$ cat config.mk
export PLATFORM = asap7
export DESIGN_NAME = pipelined_fastadder
export DESIGN_NICKNAME = d
export VERILOG_FILES = /design/src/rtl/pipelined_fastadder.sv
export SDC_FILE = /design/constraint.sdc
export NUM_CORES = 1
export LEC_CHECK = 0
export BUFFER_PORTS_ARGS = -buffer_cell BUFx4_ASAP7_75t_R
export CORE_MARGIN = 1
export CORE_UTILIZATION = 55
export CORNER = BC
export DETAILED_ROUTE_END_ITERATION = 10
export PLACE_DENSITY = 0.77
export SYNTH_ARGS = -nofsm -noshare
export SYNTH_HDL_FRONTEND = slang
export SYNTH_SLANG_ARGS = --single-unit
$ cat constraint.sdc
# times in ps, capacitances in fF
create_clock -name clk -period 627 [get_ports clk]
set_input_delay 31.35 -clock clk [delete_from_list [all_inputs] [get_ports clk]]
set_output_delay 31.35 -clock clk [all_outputs]
set_load 2 [all_outputs]
$ cat src/rtl/pipelined_fastadder.sv
// Streaming M-operand adder: a linear 3:2 carry-save chain, registered every PIPE levels,
// then a registered carry-propagate adder. Valid/ready on both sides with bubble collapsing.
module pipelined_fastadder #(
   parameter int M    = 5,
   parameter int N    = 64,
   parameter int PIPE = 1,
   parameter int G    = $clog2(M) + 1
) (
   input  logic             clk,
   input  logic             rst_n,
   input  logic             in_valid,
   output logic             in_ready,
   input  logic [M*N-1:0]   x,
   input  logic [M-1:0]     neg,
   input  logic             is_signed,
   input  logic             cin,
   output logic             out_valid,
   input  logic             out_ready,
   output logic [N+G-1:0]   S
);

   localparam int W  = N + G;
   localparam int R  = M - 1;
   localparam int NS = (R + PIPE - 1) / PIPE;
   localparam int L  = NS + 1;

   typedef logic [M:0][W-1:0] rows_t;

   rows_t          rows0;
   rows_t          cur;
   rows_t          d [NS];
   rows_t          q [NS];
   logic [W-1:0]   ca, cb, cc;
   logic [N-1:0]   op;
   logic [W-1:0]   ext;
   logic [W-1:0]   corr;
   logic [L-1:0]   v, v_nxt, adv, load;
   logic           go;

   // Inverting a negated operand leaves a -1 per row; the correction row adds those back with cin.
   always_comb begin
      rows0 = '0;
      op    = '0;
      ext   = '0;
      corr  = W'(cin);
      for (int i = 0; i < M; i++) begin
         op       = x[i*N +: N];
         ext      = is_signed ? {{G{op[N-1]}}, op} : {{G{1'b0}}, op};
         rows0[i] = neg[i] ? ~ext : ext;
         corr     = corr + W'(neg[i]);
      end
      rows0[M] = corr;
   end

   // Level j folds rows j-1..j+1 in place: carry lands in row j, sum in row j+1.
   always_comb begin
      cur = rows0;
      ca  = '0;
      cb  = '0;
      cc  = '0;
      for (int s = 0; s < NS; s++) begin
         for (int j = 1; j <= R; j++) begin
            if (j > s*PIPE && j <= (s+1)*PIPE) begin
               ca       = cur[j-1];
               cb       = cur[j];
               cc       = cur[j+1];
               cur[j]   = ((ca & cb) | (ca & cc) | (cb & cc)) << 1;
               cur[j+1] = ca ^ cb ^ cc;
            end
         end
         d[s] = cur;
         cur  = q[s];
      end
   end

   // Advance chain runs from the output back to the input; a stage may move if the next one is free or moving.
   always_comb begin
      adv = '0;
      go  = out_ready;
      for (int k = L-1; k >= 0; k--) begin
         adv[k] = v[k] & go;
         go     = ~v[k] | adv[k];
      end
      in_ready = go;
      load     = {adv[L-2:0], in_valid & go};
      v_nxt    = load | (v & ~adv);
   end

   always_ff @(posedge clk) begin
      for (int s = 0; s < NS; s++) begin
         if (load[s]) q[s] <= d[s];
      end
   end

   always_ff @(posedge clk) begin
      if (!rst_n) begin
         v <= '0;
         S <= '0;
      end else begin
         v <= v_nxt;
         if (load[L-1]) S <= q[NS-1][M-1] + q[NS-1][M];
      end
   end

   assign out_valid = v[L-1];

endmodule
# --- After elaboration in Yosys (flattened, before gate mapping) ---
# Memory sizes are Yosys's and may differ from the RTL's.
# Cells that the tools add are included.
totals:
  n_memories: 1
  wordCells: 79
  mem_bits_rw: 1632
  in_bits: 331
  latch_bits: 0
  regBits: 73
  output_inout_bits: 70
  romBits: 0
op_classes:
  div: 0
  n_reduce_logical: 0
  magnitude_cmp: 0
  n_eq_ne: 0
  bitwise_logic: 52
  multipliers: 0
  mux: 18
  n_shift: 0
  n_addsub: 6
mem_list:
  columns: ["memory", "depth", "word_bits", "rd", "rd_clocked_by_memory_dff", "write_ports", "line_no", "rtl"]
  rows:
  - ["q", 4, 408, 4, 0, 4, "32", "rows_t q [NS];"]
op_table:
  columns: ["operator", "count"]
  rows:
  - ["$and A67 B67 Y67", 12]
  - ["$mux W68", 10]
  - ["$xor A68 B68 Y68", 8]
  - ["$or A67 B67 Y67", 8]
  - ["$not A68 Y68", 5]
  - ["$add A68 B68 Y68", 1]
  - ["$mux W1", 8]
  - ["$add A5 B1 Y6", 1]
  - ["$and A1 B1 Y1", 6]
  - ["$add A4 B1 Y5", 1]
  - ["$and A5 B5 Y5", 1]
  - ["$not A1 Y1", 5]
  - ["$not A5 Y5", 1]
  - ["$or A1 B1 Y1", 5]
  - ["$or A5 B5 Y5", 1]
  - ["$add A3 B1 Y4", 1]
  - ["$add A2 B1 Y3", 1]
  - ["$add A1 B1 Y2", 1]

# --- Longest topological paths before layout ---
# Gate-level depths: netlist of run 1.
logic_depth:
  ltp_word: 13
  depth_mapped: 11
  mapped_depth_nobuf: 11

# --- Least setup slack after synthesis of run 1 ---
# Ideal clock, no wire load.
synth_timing:
  path_kind: "input to register"
  from: "in neg[1]"
  to: "mem q[0][341] (netlist bit)"
  t_required_ps: 612.2
  t_arrival_ps: 266.9
  setup_ps: 14.8
  path_buffers: 2
  setup_slack_ps: 345.3
  cell_stages: 10
  path_cell_list: "BUFx2 > BUFx2 > INVx1 > FAx1 > FAx1 > INVx1 > AND2x2 > FAx1 > AND3x1 > AOI21x1"
synth_lines:
  columns: ["element", "line_no", "rtl"]
  rows:
  - ["from (decl)", "14", "input logic [M-1:0] neg,"]
  - ["to (decl)", "32", null]

# --- Worst setup path in the final report of run 1 ---
layout_timing:
  from: "reg v[3]"
  to: "out in_ready"
layout_between:
  elab_chain_len: 8
  word_cells_on_any_way: 9
  classes_between: "bitwise (9)"
layout_rtl:
  columns: ["element", "line_no", "rtl"]
  rows:
  - ["from (decl)", "37", "logic [L-1:0] v, v_nxt, adv, load;"]
  - ["from (signal assigned)", "100", "v <= v_nxt;"]
  - ["$and A1 B1 Y1 / $not A1 Y1 (equally long branches)", "81, 82", null]
  - ["$or A1 B1 Y1 (*)", "82", "go = ~v[k] | adv[k];"]
  - ["$and A1 B1 Y1 (*)", "81", "adv[k] = v[k] & go;"]
  - ["$or A1 B1 Y1 (*)", "82", null]
  - ["$and A1 B1 Y1 (*)", "81", null]
  - ["$or A1 B1 Y1 (*)", "82", null]
  - ["$and A1 B1 Y1 (*)", "81", null]
  - ["$or A1 B1 Y1 (*)", "82", null]
  - ["to (decl)", "12", "output logic in_ready,"]
# Mark *: on every way between the ends. The rest lies on a longest branch, timed or not.

==> metrics.csv, run 1 <==
metric,value,unit
vias post-DR,39080,
Synth cell types,47,
Iter 0 DRT Violations,1257,
reg2reg setup slack,295,ps
Yosys top cell area share,37.57,%
vias in the first global route,34940,
critical-path cell list,OR3x1 > OR2x2 > OR3x2 > BUFx3 > BUFx4,
length of the first detailed-routing pass in iterations,5,
Worst-Margin Slew,246.9,ps
final core utilization,61.75,%
critical path data arrival time,347,ps
Max stage delay on crit path,52,ps
Crit Reg-Reg Startpoint,v[3],
Buffers on Ports,400,
Final ANT Viol Nets,0,
Ys Warns,1,
PD cells,12970,nW/um^2
GPL Wtd Cong,0.6035,
Rel. slew slack,22.83,%
Synth Instances,4548,
CTS Hold Buffers Added,265,
Post-DP HPWL,9197,um
Core Area,1128,um^2
DR DRC count,0,
critical path's top delay family,simple AND/OR/NAND/NOR gates,
final worst path period share,60.27,%
Clock Latency Late Sink,79,ps
total track usage,11.17,%
ys async rst share,0,%
largest net degree at the start of global routing,133,
Worst Hold Launch,x[6],
Area Growth Syn to Fin,11.08,%
CTS resizes,0,
clk sink count,808,
die width,35.77,um
total grt overflow,0,
Worst VDD drop,4.661,mV
vias per cell,7.289,
M3 routed WL,5139,um
first-pass GRT wire length,18680,um
CTS buffer count,41,
"Avg Cell Area, Syn",0.1379,um^2
Routed Wire Length,11990,um
Leakage Power,462.5,nW
Initial Utilization,55.59,%
diode count,0,
Seq cells post-synth,808,
RSZ-0062 raised after global routing,no,
Final Setup Violations,0,
Final Skew,9.991,ps
clock transition at the registers of the reported paths,17,ps
hold crit path type,in2reg,
WL M4,1102,um
H-tree Lvls,2,
# IOs,401,
die area,1279,um^2
"most common cell after layout, fill and taps aside",DFFHQNx1,
maxcap violations,0,
buffering stage count on the worst path with inverters included,2,
Required @ worst endpoint,596,ps
most frequent cells in the layout,"DFFHQNx1 (808), OA21x2 (631), NAND2x1 (548)",
synthesized cell area,627.1,um^2
Main synth FF type,DFFHQNx1,
M2 WL,5373,um
critical-path maximum fanout,64,
share of layout cells above drive strength 1,43.18,%
net count after synthesis,5081,
Clock Tree Root,BUFx8,
Final Slew Violations,0,
nets,5554,
FILL cells,5483,
Avg WL per Cell,2.235,um
status,finished clean,
Final min period,377.9,ps
Die Ht,35.77,um
Fin Setup TNS,0,ps
CTS tree,done,
postcts setup bufs,0,
"Slowest-stage cell, CP",DFFHQNx1,
crit path from,v[3],
Area contributors post-synth,"DFFHQNx1 (38%), XOR2x2 (12%), OA21x2 (10%), NAND2x1 (7.7%), FAx1 (6.6%)",
Max Buffers Root-to-Sink,3,
Top Metal Used,M5,
Setup crit end kind,output port,
kind of critical path,reg2out,
achievable frequency,2.646,GHz
Rows,124,
"Hold Violations, Final",0,
Critical Path Start Type,flop,
part of the Yosys area used for sequential elements,37.57,%
"area leader, netlist",DFFHQNx1,
==> cell usage after synthesis (all sizes together) (9+ instances only) <==
| master | instances |
|---|---|
| XOR2 | 476 |
| AND3 | 163 |
| BUF | 276 |
| AOI21 | 167 |
| DFFHQN | 808 |
| OA211 | 54 |
| AO21 | 132 |
| AO221 | 15 |
| XNOR2 | 41 |
| OR3 | 87 |
| NAND2 | 550 |
| OA21 | 631 |
| NOR2 | 30 |
| OR2 | 55 |
| AOI211 | 15 |
| AO211 | 11 |
| FA | 202 |
| OA22 | 9 |
| AND4 | 54 |
| OAI21 | 101 |
| INV | 512 |
| AND2 | 73 |
| MAJ | 42 |
==> metrics by stage <==
step | instances | hold WS (ps) | cell area, um^2 | setup slack [ps] | power (mW)
2_1_floorplan | 4548 | 34.02 | 627.1 | 345.3 | 7.169
3_3_place_gp | 5023 | 34.98 | 660.9 | 310.1 | 7.651
3_5_place_dp | 5023 | 35.38 | 660.9 | 307.4 | 7.687
4_1_cts | 5361 | 0.3622 | 696.6 | 247.5 | 9.040
5_1_grt | 5362 | 1.153 | 696.7 | 234.3 | 9.302
6_report | 5362 | 6.167 | 696.7 | 249.1 | 9.038
==> worst min-delay path, stage by stage <==
cell     delay (ps)
BUFx4            15
XOR2x2           19
FAx1             13
NAND2x1           7
OA21x2           11
==> flip-flops by register name, indices dropped and copies added (netlist names) <==
name	count
S	68
q	735
v	5
==> where the power goes <==
| group | leakage [nW] | switching (mW) | internal [mW] |
|---|---|---|---|
| sequential | 119 | 0.545 | 2.85 |
| combinational | 328 | 1.99 | 2.29 |
| clock | 15.8 | 0.674 | 0.686 |
==> final cells by class <==
class	instances	area [um^2]	share of cell area, %
clock buffer	60	15.19	2.181
clock inverter	13	1.137	0.1632
inverter	512	22.41	3.217
multi-input combinational	2952	348.7	50.05
sequential	808	235.6	33.82
tap	311	9.069	1.302
timing repair buffer	706	64.53	9.263
==> worst paths after layout <==
check | cells past startpoint | end
hold reg to reg | 1 | q[1][137]
setup / recovery | 5 | in_ready
hold / removal | 5 | q[0][142]
setup reg to reg | 6 | q[0][277]
==> per-layer routing <==
layer | track usage (%) | vias up
M7 | 0 | -
M6 | 0 | 0
M5 | 2.293 | 0
M4 | 2.191 | 277
M3 | 19.50 | 2055
M2 | 31.18 | 21570
M1 | - | 15180
==> cells by family after synthesis <==
logic type	synth area share [%]
XOR/XNOR	13.25
adder cells (fa/ha/maj)	7.453
buffers and inverters	6.875
AND/OR/NAND/NOR	14.57
AO/OA/AOI/OAI	20.27
flip-flops	37.57
Power figures use the tool's default switching activity.
==> run 2, diff against run 1 <==
--- a/config.mk
+++ b/config.mk
@@ -10,7 +10,7 @@
 export CORE_UTILIZATION = 55
 export CORNER = BC
 export DETAILED_ROUTE_END_ITERATION = 10
-export PLACE_DENSITY = 0.77
+export PLACE_DENSITY = 0.8
 export SYNTH_ARGS = -nofsm -noshare
 export SYNTH_HDL_FRONTEND = slang
 export SYNTH_SLANG_ARGS = --single-unit
==> constraint.sdc (replaced) <==
# times in ps, capacitances in fF
create_clock -name clk -period 322 [get_ports clk]
set_input_delay 16.1 -clock clk [delete_from_list [all_inputs] [get_ports clk]]
set_output_delay 16.1 -clock clk [all_outputs]
set_load 2 [all_outputs]
==> run 2 against run 1 <==
  * Register-to-register slack got worse by 280 ps
  * Highest routed layer is now M7
  * First-iteration DRC count decreased by 22%
  * Critical path depth unchanged
  * Critical endpoint unchanged
  * Clock power increased by 100%
  * Design area increased by 5.2%
  * Setup slack got worse by 230 ps
  * Largest power group unchanged
  * Final cell count increased by 8.6%
  * Via count increased by 8.8%
==> metrics.csv, run 2 (same netlist as run 1, synthesis figures left out) <==
metric,value,unit
status,finished clean,
critical-path cell list,OR3x1 > OR2x2 > OR3x2 > BUFx6f > BUFx6f,
critical path data arrival time,292,ps
die width,35.77,um
Routed Wire Length,13540,um
FILL cells,4925,
achievable frequency,3.250,GHz
die area,1279,um^2
critical-path maximum fanout,66,
Reg2Reg Depth,7,
Max stage delay on crit path,44,ps
Leakage Power,487.2,nW
Regs by FF count,"q (735), S (68), v (5)",
RSZ-0062 raised after global routing,no,
vias post-DR,42520,
final worst path period share,95.55,%
crit path from,v[4],
clk sink count,808,
Avg WL per Cell,2.327,um
nets,6015,
"most common cell after layout, fill and taps aside",DFFHQNx1,
# IOs,401,
most frequent cells in the layout,"DFFHQNx1 (808), BUFx2 (690), OA21x2 (631)",
total grt overflow,0,
Final Slew Violations,0,
length of the first detailed-routing pass in iterations,4,
H-tree Lvls,2,
crit-path most repeated cell,BUFx6f,
Clock Latency Late Sink,76,ps
Clock Tree Root,BUFx8,
total track usage,12.61,%
share of layout cells above drive strength 1,47.91,%
Post-DP HPWL,9501,um
first-pass GRT wire length,20950,um
Core Area,1128,um^2
Die Ht,35.77,um
flip-flop count of the largest register after layout,735,
vias in the first global route,38920,
DR DRC count,0,
Hold Worst Slack,4.772,ps
diode count,0,
Fin Setup TNS,0,ps
Setup crit end kind,output port,
Worst VDD drop,8.590,mV
Required @ worst endpoint,306,ps
GPL Wtd Cong,0.5814,
largest net degree at the start of global routing,89,
largest reg by FF count,q,
Final min period,307.7,ps
Final ANT Viol Nets,0,
Worst-Margin Slew,203.1,ps
CP Capture Point,in_ready,
vias per cell,7.305,
PD cells,24570,nW/um^2
maxcap violations,0,
Final Setup Violations,0,
Critical Path Start Type,flop,
reg2reg setup slack,17,ps
"Hold Violations, Final",0,
Iter 0 DRT Violations,983,
Initial Utilization,55.59,%
Rel. slew slack,36.52,%
FF-to-FF End,q[0][75],
"Slowest-stage cell, CP",DFFHQNx1,
hold crit path type,in2reg,
Crit Reg-Reg Startpoint,v[4],
Max Buffers Root-to-Sink,3,
Buffers on Ports,400,
Rows,124,
kind of critical path,reg2out,
CTS buffer count,41,
Area Growth Syn to Fin,16.91,%
CTS tree,done,
Final Skew,9.680,ps
clock transition at the registers of the reported paths,17,ps
==> run 2: critical path, delay by kind of cell, from the launching register on <==
family	cells	cell delay, ps
flops	1	44
simple gates	3	86
buf+inv	2	53
==> run 2: what timing repair did <==
item,4_1_cts,5_1_grt
endpoints found under the hold margin,295,0
hold buffers,686,0
resized for setup,4,2
pin swaps,0,1
setup buffers,0,2
cloned,0,0
endpoints found under the setup margin,1,1
==> run 2: metal layers <==
metal / vias up / track usage (%) / wire (um)
M1: 16100 / - / -
M2: 23370 / 32.15 / 5356
M3: 2724 / 24.30 / 6295
M4: 317 / 2.901 / 1473
M5: 10 / 2.368 / 405
M6: 6 / 0.01462 / 5
M7: - / 0.02609 / 7
==> run 2: through the flow <==
step	cells	worst slack, ps	utilization (%)	power [mW]	cell area [um^2]
final	5821	14.34	64.99	18.02	733.2
after global routing	5821	4.510	64.99	18.51	733.2
after CTS	5819	4.295	64.97	17.94	733.0
after detailed placement	5062	22.86	58.98	14.96	665.4
after global placement	5062	26.46	58.98	14.87	665.4
after floorplan	4548	41.29	-	13.96	627.1
==> run 2: worst min path at each step <==
stage	startpoint	end	slack, ps	depth (start not counted)
2_1_floorplan	out_ready	v[3]	25	2
3_3_place_gp	q[1][137]	q[1][137]	35	1
3_5_place_dp	q[1][137]	q[1][137]	35	1
4_1_cts	x[153]	q[0][161]	0.2	6
5_1_grt	x[72]	q[0][77]	0.4	5
6_report	x[72]	q[0][77]	5	5
==> run 2: cell type report <==
class	count	area (um^2)	share of cell area, %
Multi-Input combinational cell	2952	348.7	47.56
Sequential cell	808	235.6	32.13
Timing Repair Buffer	1167	99.89	13.62
Inverter	512	22.41	3.056
Clock buffer	59	15.89	2.167
Tap cell	311	9.069	1.237
Clock inverter	12	1.633	0.2227
==> run 2: power by group <==
group          internal, mW  leakage [nW]  switching [mW]  total (mW)
Sequential             5.55           119            1.03        6.58
Clock                  1.41          16.7            1.34        2.75
Combinational          4.68           352            4.00        8.68
Total                  11.6           487            6.38        18.0
